Note: the PDK is modified. The flow below ran on IHP SG13G2 with a modified .lib file, in which the cells' delays, pin capacitances and power were randomly rescaled. The results are therefore not those of the original IHP SG13G2. The other PDK files (.lef, .gds, wire RC) are unchanged.

==> src/rtl/serial_adder.sv <==
// serial_adder: bit-serial adder, one full-adder cell per cycle, LSB first.
// Define SERIAL_ADDER_SUB_EN to add a sub port selecting a + ~b + 1.
module serial_adder #(
  parameter int WIDTH = 8
) (
  input  logic             clk,
  input  logic             reset,
  input  logic             in_valid,
  output logic             in_ready,
  input  logic [WIDTH-1:0] a,
  input  logic [WIDTH-1:0] b,
  input  logic             cin,
`ifdef SERIAL_ADDER_SUB_EN
  input  logic             sub,
`endif
  output logic             out_valid,
  input  logic             out_ready,
  output logic [WIDTH-1:0] s,
  output logic             cout,
  output logic             busy
);
  localparam int CW = $clog2(WIDTH);
  localparam logic [CW-1:0] LAST = CW'(WIDTH - 1);
  typedef enum logic [1:0] {IDLE, RUN, DONE} state_t;
  state_t state_q, state_d;
  logic [CW-1:0] cnt_q, cnt_d;
  logic [WIDTH-1:0] a_q, a_d, b_q, b_d, s_q, s_d;
  logic c_q, c_d, cout_q, cout_d;
  logic sum_bit, maj, c_in;
  logic [WIDTH-1:0] b_in;
`ifdef SERIAL_ADDER_SUB_EN
  assign b_in = sub ? ~b : b;
  assign c_in = sub ? 1'b1 : cin;
`else
  assign b_in = b;
  assign c_in = cin;
`endif
  assign sum_bit = a_q[0] ^ b_q[0] ^ c_q;
  assign maj     = (a_q[0] & b_q[0]) | (a_q[0] & c_q) | (b_q[0] & c_q);
  // a_q doubles as the sum shift register: operand bits leave at bit 0, sum bits enter at the MSB
  always_comb begin
    state_d = state_q;
    cnt_d   = cnt_q;
    a_d     = a_q;
    b_d     = b_q;
    c_d     = c_q;
    s_d     = s_q;
    cout_d  = cout_q;
    case (state_q)
      IDLE: if (in_valid) begin
        a_d     = a;
        b_d     = b_in;
        c_d     = c_in;
        cnt_d   = '0;
        state_d = RUN;
      end
      RUN: begin
        a_d   = {sum_bit, a_q[WIDTH-1:1]};
        b_d   = b_q >> 1;
        c_d   = maj;
        cnt_d = cnt_q + CW'(1);
        if (cnt_q == LAST) begin
          s_d     = {sum_bit, a_q[WIDTH-1:1]};
          cout_d  = maj;
          state_d = DONE;
        end
      end
      default: state_d = out_ready ? IDLE : DONE;
    endcase
  end
  always_ff @(posedge clk or negedge reset) begin
    if (!reset) begin
      state_q <= IDLE;
      cnt_q   <= '0;
      a_q     <= '0;
      b_q     <= '0;
      c_q     <= 1'b0;
      s_q     <= '0;
      cout_q  <= 1'b0;
    end else begin
      state_q <= state_d;
      cnt_q   <= cnt_d;
      a_q     <= a_d;
      b_q     <= b_d;
      c_q     <= c_d;
      s_q     <= s_d;
      cout_q  <= cout_d;
    end
  end
  assign in_ready  = state_q == IDLE;
  assign busy      = state_q == RUN;
  assign out_valid = state_q == DONE;
  assign s         = s_q;
  assign cout      = cout_q;
endmodule

==> config.mk <==
export PLATFORM = ihp-sg13g2
export DESIGN_NAME = serial_adder
export DESIGN_NICKNAME = d
export VERILOG_FILES = /design/src/rtl/serial_adder.sv
export SDC_FILE = /design/constraint.sdc
export NUM_CORES = 1
export LEC_CHECK = 0
export ABC_AREA = 1
export BUFFER_PORTS_ARGS = -buffer_cell sg13g2_buf_1
export CORE_MARGIN = 22
export CORE_UTILIZATION = 29
export DETAILED_ROUTE_END_ITERATION = 16
export LIB_FILES = /design/modified/sg13g2_stdcell_typ_1p20V_25C.lib
export PLACE_DENSITY_LB_ADDON = 0.1
export SLEW_MARGIN = 10
export SYNTH_ARGS = -nofsm -noshare
export SYNTH_HDL_FRONTEND = slang
export SYNTH_SLANG_ARGS = --single-unit
==> constraint.sdc <==
create_clock -name clk -period 1.9 [get_ports clk]
set_input_delay 0.285 -clock clk [delete_from_list [all_inputs] [get_ports clk]]
set_output_delay 0.285 -clock clk [all_outputs]
set_load 0.005 [all_outputs]
==> ihp-sg13g2_excerpts/config.mk <==
# Excerpt of ihp-sg13g2/config.mk
# The design's config.mk overrides what is set with ?=.
export DONT_USE_CELLS += \
sg13g2_lgcp_1 \
sg13g2_sighold \
sg13g2_slgcp_1 \
sg13g2_dfrbp_2
export CORE_MARGIN ?= 17.5
export PLACE_DENSITY ?= 0.65
export MIN_ROUTING_LAYER    ?= Metal2
export MAX_ROUTING_LAYER    ?= Metal5
==> ihp-sg13g2_excerpts/tech.lef <==
# Excerpt of ihp-sg13g2/lef/sg13g2_tech.lef
LAYER Metal1
  TYPE ROUTING ;
  DIRECTION HORIZONTAL ;
  PITCH 0.42 ;
  WIDTH 0.16 ;
END Metal1
LAYER Metal2
  TYPE ROUTING ;
  DIRECTION VERTICAL ;
  PITCH 0.48 ;
  WIDTH 0.20 ;
END Metal2
LAYER Metal3
  TYPE ROUTING ;
  DIRECTION HORIZONTAL ;
  PITCH 0.42 ;
  WIDTH 0.20 ;
END Metal3
LAYER Metal4
  TYPE ROUTING ;
  DIRECTION VERTICAL ;
  PITCH 0.48 ;
  WIDTH 0.20 ;
END Metal4
LAYER Metal5
  TYPE ROUTING ;
  DIRECTION HORIZONTAL ;
  PITCH 0.42 ;
  WIDTH 0.20 ;
END Metal5
# Excerpt of ihp-sg13g2/lef/sg13g2_stdcell.lef
SITE CoreSite
  CLASS CORE ;
  SIZE 0.48 BY 3.78 ;
END CoreSite
==> ihp-sg13g2_excerpts/setRC.tcl <==
# Excerpt of ihp-sg13g2/setRC.tcl
# kohm/um and pF/um, for estimates until the routed wires are extracted.
set_layer_rc -layer Metal2 -resistance 2.53519E-03 -capacitance 1.69121E-04
set_layer_rc -layer Metal3 -resistance 1.54329E-03 -capacitance 1.82832E-04
set_layer_rc -layer Metal4 -resistance 6.31424E-04 -capacitance 1.66454E-04
set_layer_rc -layer Metal5 -resistance 6.84051E-04 -capacitance 8.57431E-05
set_wire_rc -signal -resistance 2.07259E-03 -capacitance 1.73072E-04
set_wire_rc -clock -resistance 2.48603E-03 -capacitance 1.44812E-04
==> ihp-sg13g2_excerpts/modified/cells.lib <==
/* Modified .lib (not the original IHP SG13G2 values) */
/* An excerpt, not the whole library; the values are the modified ones that the flow read. Cells:
   for some kinds of gate, the type with the most instances after synthesis of run 1. It also covers
   part of the worst setup path after synthesis of run 1. Delay tables are given for some arcs of
   that path, cut to the rows and columns near its slews and loads. Where several tables fit an
   arc's edges, the slowest sets its delay; tables that set no delay on this path are left out.
   Further tables are examples, with their first few index points only. Other cells, attributes and
   tables are omitted. */
/* /design/modified/sg13g2_stdcell_typ_1p20V_25C.lib (modified) */
library (sg13g2_stdcell_typ_1p20V_25C) {
  delay_model : table_lookup;
  capacitive_load_unit (1,pf);
  leakage_power_unit : "1pW";
  time_unit : "1ns";
  voltage_unit : "1V";
  nom_voltage : 1.2;
  power_lut_template (POWER_7x7ds1) {
    variable_1 : input_transition_time;
    variable_2 : total_output_net_capacitance;
  }
  lu_table_template (TIMING_DELAY_7x7ds1) {
    variable_1 : input_net_transition;
    variable_2 : total_output_net_capacitance;
  }
  power_lut_template (passive_POWER_7x1ds1) {
    variable_1 : input_transition_time;
  }
  cell (sg13g2_a21oi_1) {
    area : 9.072;
    cell_leakage_power : 96.1607;
    pin (Y) {
      direction : "output";
      function : "!((A1*A2)+B1)";
      timing () {
        related_pin : "A1";
        timing_sense : negative_unate;
        timing_type : combinational;
        cell_rise (TIMING_DELAY_7x7ds1) {
          index_1 ("0.0186, 0.0966");
          index_2 ("0.001, 0.0234");
          values ( \
            "0.059576, 0.226953", \
            "0.0922627, 0.268176" \
          );
        }
      }
    }
    pin (A1) {
      direction : "input";
      capacitance : 0.00280295;
      rise_capacitance : 0.00277691;
      fall_capacitance : 0.00282899;
    }
    pin (A2) {
      direction : "input";
      capacitance : 0.00283603;
      rise_capacitance : 0.00287911;
      fall_capacitance : 0.00279294;
    }
    pin (B1) {
      direction : "input";
      capacitance : 0.00267681;
      rise_capacitance : 0.00274238;
      fall_capacitance : 0.00261124;
    }
  }
  cell (sg13g2_buf_4) {
    area : 14.5152;
    cell_leakage_power : 509.405;
    pin (X) {
      direction : "output";
      function : "A";
      timing () {
        related_pin : "A";
        timing_sense : positive_unate;
        timing_type : combinational;
        cell_rise (TIMING_DELAY_7x7ds1) {
          index_1 ("0.0186, 0.0966, 0.174");
          index_2 ("0.001, 0.0936");
          values ( \
            "0.0942474, 0.194808", \
            "0.149707, 0.251841", \
            "0.188952, 0.294374" \
          );
        }
      }
    }
    pin (A) {
      direction : "input";
      capacitance : 0.003443;
      rise_capacitance : 0.00358906;
      fall_capacitance : 0.00329695;
    }
  }
  cell (sg13g2_dfrbpq_1) {
    area : 48.9888;
    cell_leakage_power : 556.462;
    pin (Q) {
      direction : "output";
      function : "IQ";
      timing () {
        related_pin : "CLK";
        timing_sense : non_unate;
        timing_type : rising_edge;
        cell_rise (TIMING_DELAY_7x7ds1) {
          index_1 ("0.0186, 0.0966");
          index_2 ("0.001, 0.0234");
          values ( \
            "0.273546, 0.387723", \
            "0.339295, 0.454479" \
          );
        }
      }
    }
    pin (CLK) {
      direction : "input";
      capacitance : 0.00276968;
      rise_capacitance : 0.00296935;
      fall_capacitance : 0.00253673;
      internal_power () {
        rise_power (passive_POWER_7x1ds1) {
          index_1 ("0.0186, 0.0966, 0.174");
          values ( \
            "0.0124829, 0.0120464, 0.0120762" \
          );
        }
      }
    }
    pin (D) {
      direction : "input";
      capacitance : 0.00141962;
      rise_capacitance : 0.00140953;
      fall_capacitance : 0.00142972;
    }
    pin (RESET_B) {
      direction : "input";
      capacitance : 0.00508666;
      rise_capacitance : 0.00509659;
      fall_capacitance : 0.00507838;
    }
    ff (IQ,IQN) {
      clear : "RESET_B'";
      clocked_on : "CLK";
      next_state : "D";
    }
  }
  cell (sg13g2_inv_1) {
    area : 5.4432;
    cell_leakage_power : 63.0032;
    pin (Y) {
      direction : "output";
      function : "!(A)";
    }
    pin (A) {
      direction : "input";
      capacitance : 0.0028101;
      rise_capacitance : 0.00286082;
      fall_capacitance : 0.0027594;
    }
  }
  cell (sg13g2_inv_4) {
    area : 10.8864;
    pin (Y) {
      direction : "output";
      function : "!(A)";
      timing () {
        related_pin : "A";
        timing_sense : negative_unate;
        timing_type : combinational;
        cell_fall (TIMING_DELAY_7x7ds1) {
          index_1 ("0.0186, 0.0966, 0.174, 0.3294");
          index_2 ("0.001, 0.0936, 0.156");
          values ( \
            "0.0185416, 0.0822103, 0.121915", \
            "0.0364575, 0.134152, 0.177345", \
            "0.0455246, 0.172855, 0.223858", \
            "0.0568345, 0.230799, 0.296487" \
          );
        }
      }
    }
    pin (A) {
      direction : "input";
      capacitance : 0.0109967;
      rise_capacitance : 0.0111939;
      fall_capacitance : 0.0107994;
    }
  }
  cell (sg13g2_nand2_1) {
    area : 7.2576;
    cell_leakage_power : 98.3072;
    pin (Y) {
      direction : "output";
      function : "!(A*B)";
      timing () {
        related_pin : "A";
        timing_sense : negative_unate;
        timing_type : combinational;
        cell_rise (TIMING_DELAY_7x7ds1) {
          index_1 ("0.0186, 0.0966");
          index_2 ("0.001, 0.0234");
          values ( \
            "0.0236267, 0.0903347", \
            "0.0454538, 0.134694" \
          );
        }
      }
      internal_power () {
        related_pin : "B";
        rise_power (POWER_7x7ds1) {
          index_1 ("0.0186, 0.0966, 0.174");
          index_2 ("0.001, 0.0234");
          values ( \
            "0.00212915, 0.00229019", \
            "0.00196264, 0.0021416", \
            "0.00208962, 0.00207429" \
          );
        }
      }
    }
    pin (A) {
      direction : "input";
      capacitance : 0.00294365;
      rise_capacitance : 0.00298619;
      fall_capacitance : 0.0029011;
    }
    pin (B) {
      direction : "input";
      capacitance : 0.00303768;
      rise_capacitance : 0.00315795;
      fall_capacitance : 0.0029174;
    }
  }
  cell (sg13g2_o21ai_1) {
    area : 9.072;
    cell_leakage_power : 155.767;
    pin (Y) {
      direction : "output";
      function : "!((A1+A2)*B1)";
      timing () {
        related_pin : "B1";
        timing_sense : negative_unate;
        timing_type : combinational;
        when : "(!A1 * A2)";
        cell_rise (TIMING_DELAY_7x7ds1) {
          index_1 ("0.0186, 0.0966");
          index_2 ("0.001, 0.0234");
          values ( \
            "0.0311914, 0.123597", \
            "0.0594905, 0.175235" \
          );
        }
      }
      internal_power () {
        related_pin : "B1";
        rise_power (POWER_7x7ds1) {
          index_1 ("0.0186, 0.0966, 0.174");
          index_2 ("0.001, 0.0234, 0.039");
          values ( \
            "0.00188149, 0.00245205, 0.00244358", \
            "0.0017111, 0.00218983, 0.00223313", \
            "0.00187584, 0.00202912, 0.00218061" \
          );
        }
      }
    }
    pin (A1) {
      direction : "input";
      capacitance : 0.00310183;
      rise_capacitance : 0.00318705;
      fall_capacitance : 0.00301661;
    }
    pin (A2) {
      direction : "input";
      capacitance : 0.00307335;
      rise_capacitance : 0.00324534;
      fall_capacitance : 0.00290137;
    }
    pin (B1) {
      direction : "input";
      capacitance : 0.00295286;
      rise_capacitance : 0.00303565;
      fall_capacitance : 0.00287007;
    }
  }
}
# results with the modified .lib
-- Use of the excerpt's cells after synthesis of run 1
- instances and area (cell ; count ; total area (µm²)):
    nand2_1 ; 57 ; 413.7
    o21ai_1 ; 42 ; 381.0
    dfrbpq_1 ; 31 ; 1518.7
    inv_1 ; 24 ; 130.6
    buf_4 ; 4 ; 58.1
    inv_4 ; 2 ; 21.8
    a21oi_1 ; 1 ; 9.1
    types not in the excerpt (6) ; 19 ; 219.5
    all cells ; 180 ; 2752.4

-- Worst setup path after synthesis of run 1, arc by arc
Ideal clock, no wire load.
- path kind: register to register
- clock arrival at the launching flip-flop: 0.0000 ns
- arcs (cell ; arc ; transitions ; input transition (ns) ; fanout ; load capacitance (pF) ; arc delay (ns)):
    dfrbpq_1 ; CLK -> Q ; rise -> rise ; 0.0000 ; 2 ; 0.0144 ; 0.3258
    inv_4 ; A -> Y ; rise -> fall ; 0.1197 ; 4 ; 0.0116 ; 0.0514
    nand2_1 ; A -> Y ; fall -> rise ; 0.0356 ; 2 ; 0.0092 ; 0.0548
    buf_4 ; A -> X ; rise -> rise ; 0.0633 ; 10 ; 0.0311 ; 0.1590
    buf_4 ; A -> X ; rise -> rise ; 0.0653 ; 10 ; 0.0312 ; 0.1605
    nand2_1 ; A -> Y ; rise -> fall ; 0.0655 ; 1 ; 0.0029 ; 0.0548
    o21ai_1 ; B1 -> Y ; fall -> rise ; 0.0394 ; 1 ; 0.0030 ; 0.0475
    nand2_1 ; A -> Y ; rise -> fall ; 0.0842 ; 1 ; 0.0029 ; 0.0608
    o21ai_1 ; B1 -> Y ; fall -> rise ; 0.0430 ; 1 ; 0.0014 ; 0.0419
- arrival: 0.9563 ns
- required time: 1.6719 ns
- slack: 0.7155 ns

# results with the modified .lib
==> results of run 1 <==
cell type report:
| cell class | count | area (um2) |
|---|---|---|
| flip-flops and latches | 31 | 1520 |
| multi-input cells | 115 | 945 |
| inverters | 27 | 160 |
| clock buffers | 9 | 131 |
| repair buffers | 51 | 388 |
| fillers | 621 | 6010 |
| clock inverters | 1 | 5.44 |
cells in the mapped netlist:
master,n,area (um2)
nand3_1,10,90.7
nand2_1,57,414
nand2_2,1,10.9
buf_4,4,58.1
dfrbpq_1,31,1520
inv_1,24,131
nand2b_1,3,27.2
o21ai_1,42,381
nand3b_1,1,12.7
buf_8,3,70.8
a21oi_1,1,9.07
inv_4,2,21.8
inv_2,1,7.26
final timing paths:
check | start | slack (ns) | cells after the start | endpoint
worst max register to register | state_q[0]$_DFFE_PN0P_ | 0.38 | 5 | b_q[3]$_DFFE_PN0P_
min in group asynchronous | reset | 0.46 | 1 | cnt_q[1]$_DFFE_PN0P_
worst max-delay path | state_q[0]$_DFFE_PN0P_ | 0.38 | 5 | b_q[3]$_DFFE_PN0P_
worst min-delay path | out_ready | 0.20 | 2 | state_q[1]$_DFFE_PN0P_
worst min register to register | s[7]$_DFFE_PN0P_ | 0.47 | 2 | s[7]$_DFFE_PN0P_
max in group asynchronous | reset | 0.98 | 2 | cout$_DFFE_PN0P_
power groups by stage:
stage	logic, mW	clock network, mW	registers (mW)
final	0.852	0.336	1.56
after global routing	0.990	0.374	1.58
after CTS	0.874	0.348	1.56
after detailed placement	0.868	0	1.58
after global placement	0.854	0	1.57
after floorplan	0.675	0	1.56
worst max-delay path: stages, from the launching register on:
cell      delay (ns)
dfrbpq_1        0.35
o21ai_1         0.34
inv_4           0.11
buf_1           0.16
buf_1           0.20
o21ai_1         0.13
cell usage in the layout (no fill, tap or decap):
master and instances:
buf_1 49, buf_2 1, o21ai_1 42, buf_8 1
nand2_2 1, nand3_1 10, nand2b_1 3, inv_1 25
inv_4 2, a21oi_1 1, nand3b_1 1, dfrbpq_1 31
inv_2 1, buf_4 9, nand2_1 57
routing by layer:
| layer | track usage [%] | up-vias | wire, um |
|---|---|---|---|
| Metal1 | - | 708 | - |
| Metal2 | 10.1 | 522 | 2960 |
| Metal3 | 5.74 | 6 | 2110 |
| Metal4 | 0 | 0 | 24 |
| Metal5 | 0 | - | 0 |
logic make-up (layout without fill, tap and decap cells):
kind of cell           after synthesis  after routing  share of synthesized area [%]
AOI/OAI and AO/OA                   43             43                           14.2
buffers and inverters               34             88                           10.5
DFF                                 31             31                           55.2
and+or+nand+nor                     72             72                           20.2
stage by stage:
| stage | power, mW | hold slack, ns | std cells | worst slack [ns] |
|---|---|---|---|---|
| 2_1_floorplan | 2.24 | 0.406 | 180 | 0.716 |
| 3_3_place_gp | 2.43 | 0.447 | 224 | 0.404 |
| 3_5_place_dp | 2.44 | 0.451 | 224 | 0.352 |
| 4_1_cts | 2.78 | 0.187 | 234 | 0.352 |
| 5_1_grt | 2.94 | 0.173 | 234 | 0.230 |
| 6_report | 2.75 | 0.199 | 234 | 0.377 |
sequential cells by signal, summed over array words and instances (netlist names):
register  flops
state_q       2
cnt_q         3
s             8
b_q           8
cout          1
a_q           8
c_q           1
==> results.md, run 1 <==
* First-pass GRT wire length at 8.07 mm
* Cells after synthesis at 180
* CTS Buffer Depth at 2
* Fin util at 34.4%
* GP Congestion at 0.483
* FF+latch count, synth at 31
* Pwr Density at 872 nW/um2
* Vias per inst at 5.28
* Final Max Tran Viols at 0
* Worst Skew at 0.00700 ns
* Post-CTS sizing at 0
* Final non-filler cell area at 3150 um2
* Crit start category: register
* Global-route usage over all layers at 3.82%
* ANT nets after route at 0
* Placement Rows at 25
* CTS Buf Count at 9
* Core footprint at 9160 um2
* Max Fclk at 657 MHz
* Fin crit share at 80.2%
* Via count at 1236
* Peak supply drop at 6.60 mV
* Status: complete, no violations
* Initial antenna violation count at 0
* Area Overhead vs Synth at 14.4%
* Post-DP HPWL at 4.09 mm
* Syn. warnings at 1
* Internal power at 2.00 mW
* # setup viols final at 0
* Clk pwr share at 12.2%
* # nets final at 256
* Iter 0 DRT Violations at 57
* Largest net degree at the start of global routing at 9
* ANT cells at 0
* Max-fanout violation count at 0
* DRC violations left at 0
* Grt ovf at 0
* CTS tree: built
* Max cap viols at 0
* Hold_buf cts at 0
* Die area at 20000 um2
* RSZ-0062 raised after global routing: no
* Die Width at 141 um
* Syn Area/Cell at 15.3 um2
* Comb power frac at 31.0%
* Worst Tran Pin Value at 0.360 ns
* Post-CTS Repair Setup Buffers at 0
* # Taps at 0
* Worst Path Max Fanout at 8
* Post-route minimum period at 1.52 ns
* Mapped cell area at 2750 um2
* WS Path Type: register to register
* Switching power at 747 uW
* Post-synthesis sequential area ratio at 55.2%
* Vias in the first global route at 1324
* Share of post-route cells with drive strength above 1 at 6.41%
* Reg clk slew, reported paths at 0.05 ns
* Static leakage at 594 nW
* Htree depth at 3
* Die Span Y at 141 um
* Worst EP required at 1.97 ns
* Port Buf Inserts at 32
* Final wirelength at 5.10 mm
* Final setup TNS at 0 ns
* Critical path data arrival time at 1.59 ns
* Initial Util at 30.0%
* Synthesized Nets at 201
* Placed Area at 3010 um2
* Reg power frac at 56.8%
* Final Hold Viols at 0
* Worst-Skew Late Latency at 0.30 ns
* Root buffer cell: buf_4
* Sw frac at 27.2%
* CTS sink cnt at 31
* 1st-pass router iterations at 4
* Slew HR at 85.6%
* Worst setup EP type: register
* Hold Crit Class: input pin to register
* Wire length per cell at 21.8 um
* IO Pins at 33
* Synth unique cells at 13
Power figures use the tool's default switching activity.
==> run 2: changes to the inputs <==
--- a/config.mk
+++ b/config.mk
@@ -5,7 +5,7 @@
 export SDC_FILE = /design/constraint.sdc
 export NUM_CORES = 1
 export LEC_CHECK = 0
-export ABC_AREA = 1
+export ABC_AREA = 0
 export BUFFER_PORTS_ARGS = -buffer_cell sg13g2_buf_1
 export CORE_MARGIN = 22
 export CORE_UTILIZATION = 29
==> constraint.sdc (replaced) <==
create_clock -name clk -period 1.3 [get_ports clk]
set_input_delay 0.195 -clock clk [delete_from_list [all_inputs] [get_ports clk]]
set_output_delay 0.195 -clock clk [all_outputs]
set_load 0.005 [all_outputs]
# results with the modified .lib
==> results.md, run 2 <==
* Syn. warnings at 1 (unchanged)
* RSZ-0062 raised after global routing: yes
* Die area at 19300 um2 (-3.4%)
* Worst Tran Pin Value at 0.261 ns (-0.0995 ns)
* Setup ws final at -0.193 ns (-0.570 ns)
* Yosys top cell area share at 58.0% (+2.8 points)
* Final non-filler cell area at 3800 um2 (+21%)
* Core footprint at 8580 um2 (-6.4%)
* Total Power at 4.65 mW (+69%)
* Die Width at 139 um (-1.7%)
* Max Fclk at 670 MHz
* Synth Flop Type: dfrbpq_1
* Area Overhead vs Synth at 45.1%
* Placement Rows at 24 (-4.0%)
* Post-route minimum period at 1.49 ns
* Failing checks: setup timing
* Cells after synthesis at 135 (-25%)
* Worst Skew at 0.00703 ns (+0.0000295 ns)
* ANT nets after route at 0 (unchanged)
* Global-route usage over all layers at 4.40% (+0.58 points)
* Grt ovf at 0 (unchanged)
* # Taps at 0 (unchanged)
* Pwr Density at 1220 nW/um2 (+40%)
* IO Pins at 33 (unchanged)
* Area share of and/or/nand/nor cells after synthesis at 8.94% (-11 points)
* Sw frac at 23.6% (-3.6 points)
* CP max-delay cell: dfrbpq_2
* Critical Path Most Common Cell: buf_2
* Final Max Tran Viols at 0 (unchanged)
* Vias in the first global route at 1358 (+2.6%)
* Mux contribution to synthesized area at 7.63% (+7.6 points)
* Worst setup EP type: output port
* CTS sink cnt at 31 (unchanged)
* CTS Buffer Depth at 2 (unchanged)
* Critical path data arrival time at 1.30 ns (-0.29 ns)
* Crit start category: register
* Max cap viols at 0 (unchanged)
* Mapped cell area at 2620 um2 (-4.9%)
* # nets final at 240 (-6.3%)
* FF+latch count, synth at 31 (unchanged)
* Port Buf Inserts at 32 (unchanged)
* Root buffer cell: buf_4
* Synth unique cells at 21 (+8)
* Clk pwr share at 12.4% (+0.2 points)
* Commonest non-fill, non-tap cell in the layout: buf_1
* Post-DP HPWL at 4.38 mm (+6.9%)
* Hold Crit Class: input pin to register
* Initial Util at 30.5% (+0.48 points)
* 1st-pass router iterations at 4 (unchanged)
* First-pass GRT wire length at 9.08 mm (+12%)
* Switching power at 1.10 mW (+47%)
* Synth cell count leaders: dfrbpq_1, o21ai_1, a22oi_1
* Largest net degree at the start of global routing at 9 (unchanged)
* Fin crit share at 115%
* Slowest cell delay on critical path at 0.39 ns (+0.04 ns)
* Syn Area/Cell at 19.4 um2 (+27%)
* Initial antenna violation count at 0 (unchanged)
* Critical Path, Cell by Cell: buf_8, buf_1, nor2b_2, buf_2, buf_2
* Vias per inst at 5.96 (+13%)
* Peak supply drop at 12.0 mV (+82%)
* Die Span Y at 139 um (-1.7%)
* Via count at 1335 (+8.0%)
* Non-filler cells, final at 224 (-4.3%)
* Worst Path Max Fanout at 4 (-4)
* CTS Buf Count at 9 (unchanged)
* Placed cell count at 196 (-13%)
* CTS tree: built
* ANT cells at 0 (unchanged)
* Post-synthesis compound-gate area fraction at 20.3% (+6.1 points)
* Status: finished with violations
* Most frequent cells in the layout: buf_1, o21ai_1, dfrbpq_1
* WS Path Type: register to output port
* Post-synthesis sequential area ratio at 58.0% (+2.8 points)
* Largest family of logic cells by synthesized area: compound AO/OA/AOI/OAI gates
* Wire length per cell at 26.9 um (+23%)
* GP Congestion at 0.477 (-1.2%)
* Max-fanout violation count at 0 (unchanged)
* Xor and xnor area share after synthesis at 1.66% (+1.7 points)
* Worst-Skew Late Latency at 0.31 ns (about the same)
* Htree depth at 3 (unchanged)
* Iter 0 DRT Violations at 93 (+63%)
* Yosys top cell by area: dfrbpq_1
* Static leakage at 500 nW (-16%)
* Final Hold Viols at 0 (unchanged)
* Internal power at 3.55 mW (+78%)
* # setup viols final at 28 (+28)
* Final wirelength at 6.02 mm (+18%)
* Slew HR at 89.6% (+4.0 points)
* Placed Area at 3150 um2 (+4.5%)
* Reg power frac at 50.1% (-6.7 points)
* Synthesized Nets at 156 (-22%)
* Synth area leaders: dfrbpq_1, o21ai_1, a22oi_1
* Worst EP required at 1.11 ns (-0.86 ns)
* Comb power frac at 37.5% (+6.5 points)
* Reg clk slew, reported paths at 0.05 ns (about the same)
* DRC violations left at 0 (unchanged)
* Share of post-route cells with drive strength above 1 at 22.3% (+16 points)
## run 2: cell types whose count changed in the layout (fill, tap and decap cells not counted), sizes merged, moves of 2 or more
cell   previous run  this run
nand2            58         2
buf              60        95
inv              28         5
a22oi             0        20
mux2              0        11
o21ai            42        31
nand3            10         0
nor2              0         6
nor2b             0         6
xnor2             0         3
or2               0         2
## run 2: area by class of cell
class                           count  area (um2)
Clock buffer                       15         174
Clock inverter                      1        5.44
Fill cell                         527        4780
Inverter                            4        23.6
Multi-Input combinational cell     93        1040
Sequential cell                    31        1520
Timing Repair Buffer               80        1040
## run 2: per-layer routing
layer	wire (um)	track usage, %	vias to the layer above	share of wire (%)
Metal2	3360	11.3	612	56
Metal1	-	-	703	-
Metal5	0	0	-	0
Metal4	75	0	0	1.2
Metal3	2590	6.88	20	43
## run 2: final timing paths
path,from,cells past startpoint,to,slack [ns]
setup / recovery,state_q[1]$_DFFE_PN0P_,5,busy,-0.19
hold / removal,out_ready,3,state_q[1]$_DFFE_PN0P_,0.13
setup reg to reg,state_q[1]$_DFFE_PN0P_,7,a_q[3]$_DFFE_PN0P_,-0.16
hold reg to reg,b_q[4]$_DFFE_PN0P_,2,b_q[4]$_DFFE_PN0P_,0.51
max in group asynchronous,reset,3,s[0]$_DFFE_PN0P_,0.58
min in group asynchronous,reset,1,cnt_q[0]$_DFFE_PN0P_,0.33
## run 2: worst max-delay path: cells and delay by family (launching register included)
family	cells	cell delay, ns
flops	1	0.39
simple gates	1	0.09
buf+inv	4	0.50
## run 2: power by group through the flow
stage / Combinational, mW / Clock (mW) / Sequential, mW
6_report: 1.75 / 0.576 / 2.33
3_3_place_gp: 1.21 / 0 / 2.34
3_5_place_dp: 1.22 / 0 / 2.34
4_1_cts: 1.39 / 0.596 / 2.33
2_1_floorplan: 0.733 / 0 / 2.31
5_1_grt: 1.89 / 0.638 / 2.37
## run 2: cells by family (layout without fill, tap and decap cells)
| group | count (synthesis) | count (layout) |
|---|---|---|
| compound gates | 54 | 54 |
| xor+xnor | 3 | 3 |
| buf+inv | 11 | 100 |
| flops | 31 | 31 |
| mux | 11 | 11 |
| simple gates | 25 | 25 |
## run 2: repair_timing
item | in CTS | in global routing
pin swaps | 4 | 13
gates resized for setup | 18 | 28
setup buffers | 7 | 7
hold buffers | 0 | 0
gates cloned | 0 | 0
setup endpoints to repair | 33 | 33
## run 2: stage by stage
stage | setup TNS [ns] | util (%) | setup slack, ns | hold slack (ns)
final | -3.17 | 44.3 | -0.193 | 0.128
after global placement | -2.09 | 36.7 | -0.171 | 0.447
after detailed placement | -2.78 | 36.7 | -0.187 | 0.455
after floorplan | -3.92 | - | -0.409 | 0.344
after global routing | -6.10 | 44.3 | -0.282 | 0.118
after CTS | -3.15 | 40.4 | -0.197 | 0.105
==> run 3: changes to the inputs <==
--- a/config.mk
+++ b/config.mk
@@ -8,7 +8,7 @@
 export ABC_AREA = 0
 export BUFFER_PORTS_ARGS = -buffer_cell sg13g2_buf_1
 export CORE_MARGIN = 22
-export CORE_UTILIZATION = 29
+export CORE_UTILIZATION = 33
 export DETAILED_ROUTE_END_ITERATION = 16
 export LIB_FILES = /design/modified/sg13g2_stdcell_typ_1p20V_25C.lib
 export PLACE_DENSITY_LB_ADDON = 0.1
# results with the modified .lib
==> results.md, run 3 (synthesized netlist as in run 2, its figures left out) <==
* Register area at 1520 um2 (+0.12%)
* Final Hold Viols at 0 (unchanged)
* ANT nets after route at 0 (unchanged)
* 1st-pass router iterations at 4 (unchanged)
* Post-route minimum period at 1.51 ns (+0.0210 ns)
* Die Span Y at 133 um (-4.3%)
* Hold_buf cts at 0 (unchanged)
* Wire length per cell at 25.1 um (-6.4%)
* Static leakage at 408 nW (-18%)
* Iter 0 DRT Violations at 73 (-22%)
* Root buffer cell: buf_4
* Status: finished with violations
* Final non-filler cell area at 3710 um2 (-2.2%)
* Final wirelength at 5.73 mm (-4.8%)
* Worst Path Max Fanout at 3 (-1)
* Pwr Density at 1220 nW/um2 (about the same)
* Area Overhead vs Synth at 41.9%
* Max cap viols at 0 (unchanged)
* Via count at 1311 (-1.8%)
* First-pass GRT wire length at 9.16 mm (+0.87%)
* Initial antenna violation count at 0 (unchanged)
* WS Path Type: register to register
* FILL cells at 500 (-5.1%)
* Initial Util at 33.9% (+3.4 points)
* Placement Rows at 23 (-4.2%)
* Placed cell count at 198 (+1.0%)
* Placed Area at 3130 um2 (-0.58%)
* Switching power at 1.07 mW (-2.5%)
* Post-DP HPWL at 4.29 mm (-2.0%)
* Max Fclk at 661 MHz (-1.4%)
* Final setup TNS at -2.68 ns (+0.487 ns)
* Failing checks: setup timing
* Global-route usage over all layers at 4.77% (+0.36 points)
* CTS tree: built
* Share of post-route cells with drive strength above 1 at 22.4% (+0.047 points)
* # setup viols final at 22 (-21%)
* Most frequent cells in the layout: buf_1, o21ai_1, dfrbpq_1
* Slew HR at 87.2% (-2.4 points)
* Port Buf Inserts at 32 (unchanged)
* RSZ-0062 raised after global routing: yes
* Worst Skew at 0.0123 ns (+0.00522 ns)
* # nets final at 244 (+1.7%)
* Largest net degree at the start of global routing at 9 (unchanged)
* Worst setup EP type: register
* Non-filler cells, final at 228 (+1.8%)
* # Taps at 0 (unchanged)
* CTS Buf Count at 9 (unchanged)
* Worst EP required at 1.40 ns (+0.29 ns)
* Die area at 17700 um2 (-8.4%)
* Sw frac at 23.5% (-0.072 points)
* Critical path data arrival time at 1.61 ns (+0.31 ns)
* Hold Crit Class: input pin to register
* Core footprint at 7720 um2 (-10%)
* Max-fanout violation count at 0 (unchanged)
* Reg power frac at 51.0% (+0.9 points)
* DRC violations left at 0 (unchanged)
* Total Power at 4.55 mW (-2.2%)
* CTS sink cnt at 31 (unchanged)
* Htree depth at 3 (unchanged)
* Setup ws final at -0.214 ns (-0.0210 ns)
* Grt ovf at 0 (unchanged)
* Clk pwr share at 12.6% (+0.2 points)
* Multi-input logic area at 1040 um2 (-0.18%)
* IO Pins at 33 (unchanged)
* ANT cells at 0 (unchanged)
* Fin crit share at 116% (+1.6 points)
* Vias in the first global route at 1451 (+6.8%)
* Worst-Skew Late Latency at 0.31 ns (about the same)
* Worst Tran Pin Value at 0.321 ns (+0.0601 ns)
* Internal power at 3.48 mW (-2.2%)
* Final Max Tran Viols at 0 (unchanged)
* Peak supply drop at 10.3 mV (-14%)
* Die Width at 133 um (-4.3%)
* Comb power frac at 36.4% (-1.1 points)
* GP Congestion at 0.489 (+2.5%)
* Vias per inst at 5.75 (-3.5%)
* Commonest non-fill, non-tap cell in the layout: buf_1
* Crit start category: register
* CTS Buffer Depth at 2 (unchanged)
* Reg clk slew, reported paths at 0.06 ns (about the same)
[run 3: power groups by stage]
stage                     Clock [mW]  Combinational (mW)  Sequential (mW)
after global placement             0                1.16             2.33
after CTS                      0.585                1.55             2.32
after global routing           0.625                1.82             2.35
after detailed placement           0                1.16             2.34
final                          0.572                1.66             2.32
after floorplan                    0               0.733             2.31
[run 3: worst max-delay path, cell delays in order, from the launching register on]
cell and delay (ns):
dfrbpq_2 0.36, buf_1 0.12, nor4_2 0.36, buf_2 0.23
mux2_1 0.22
[run 3: layout make-up]
| class | instances | share of cell area, % |
|---|---|---|
| timing repair buffer | 84 | 25.6 |
| multi-input combinational | 93 | 27.9 |
| inverter | 4 | 0.635 |
| clock buffer | 15 | 4.69 |
| sequential | 31 | 41.0 |
| clock inverter | 1 | 0.147 |
[run 3: metal layers]
layer   vias up  wire, um  track usage, %
Metal3        8      2540            7.56
Metal4        0        37               0
Metal1      702         -               -
Metal2      601      3160            12.1
Metal5        -         0               0
[run 3: final timing paths]
| path | depth (start not counted) | end | slack, ns | from |
|---|---|---|---|---|
| max in group asynchronous | 3 | s[4]$_DFFE_PN0P_ | 0.71 | reset |
| setup / recovery | 4 | s[0]$_DFFE_PN0P_ | -0.21 | state_q[1]$_DFFE_PN0P_ |
| hold reg to reg | 2 | b_q[3]$_DFFE_PN0P_ | 0.50 | b_q[3]$_DFFE_PN0P_ |
| min in group asynchronous | 2 | state_q[1]$_DFFE_PN0P_ | 0.29 | reset |
| setup reg to reg | 4 | s[0]$_DFFE_PN0P_ | -0.21 | state_q[1]$_DFFE_PN0P_ |
| hold / removal | 3 | b_q[7]$_DFFE_PN0P_ | 0.12 | b[7] |
[run 3: repair_timing]
action | CTS | global route
gates resized for setup | 33 | 14
setup buffers | 12 | 5
pin swaps | 5 | 5
endpoints found under the setup margin | 33 | 34
[run 3: through the flow]
step | setup slack (ns) | utilization, % | hold slack, ns
after floorplan | -0.409 | - | 0.344
after global placement | -0.0937 | 40.5 | 0.430
after detailed placement | -0.123 | 40.5 | 0.444
after CTS | -0.198 | 46.8 | 0.105
after global routing | -0.290 | 48.1 | 0.120
final | -0.214 | 48.1 | 0.116
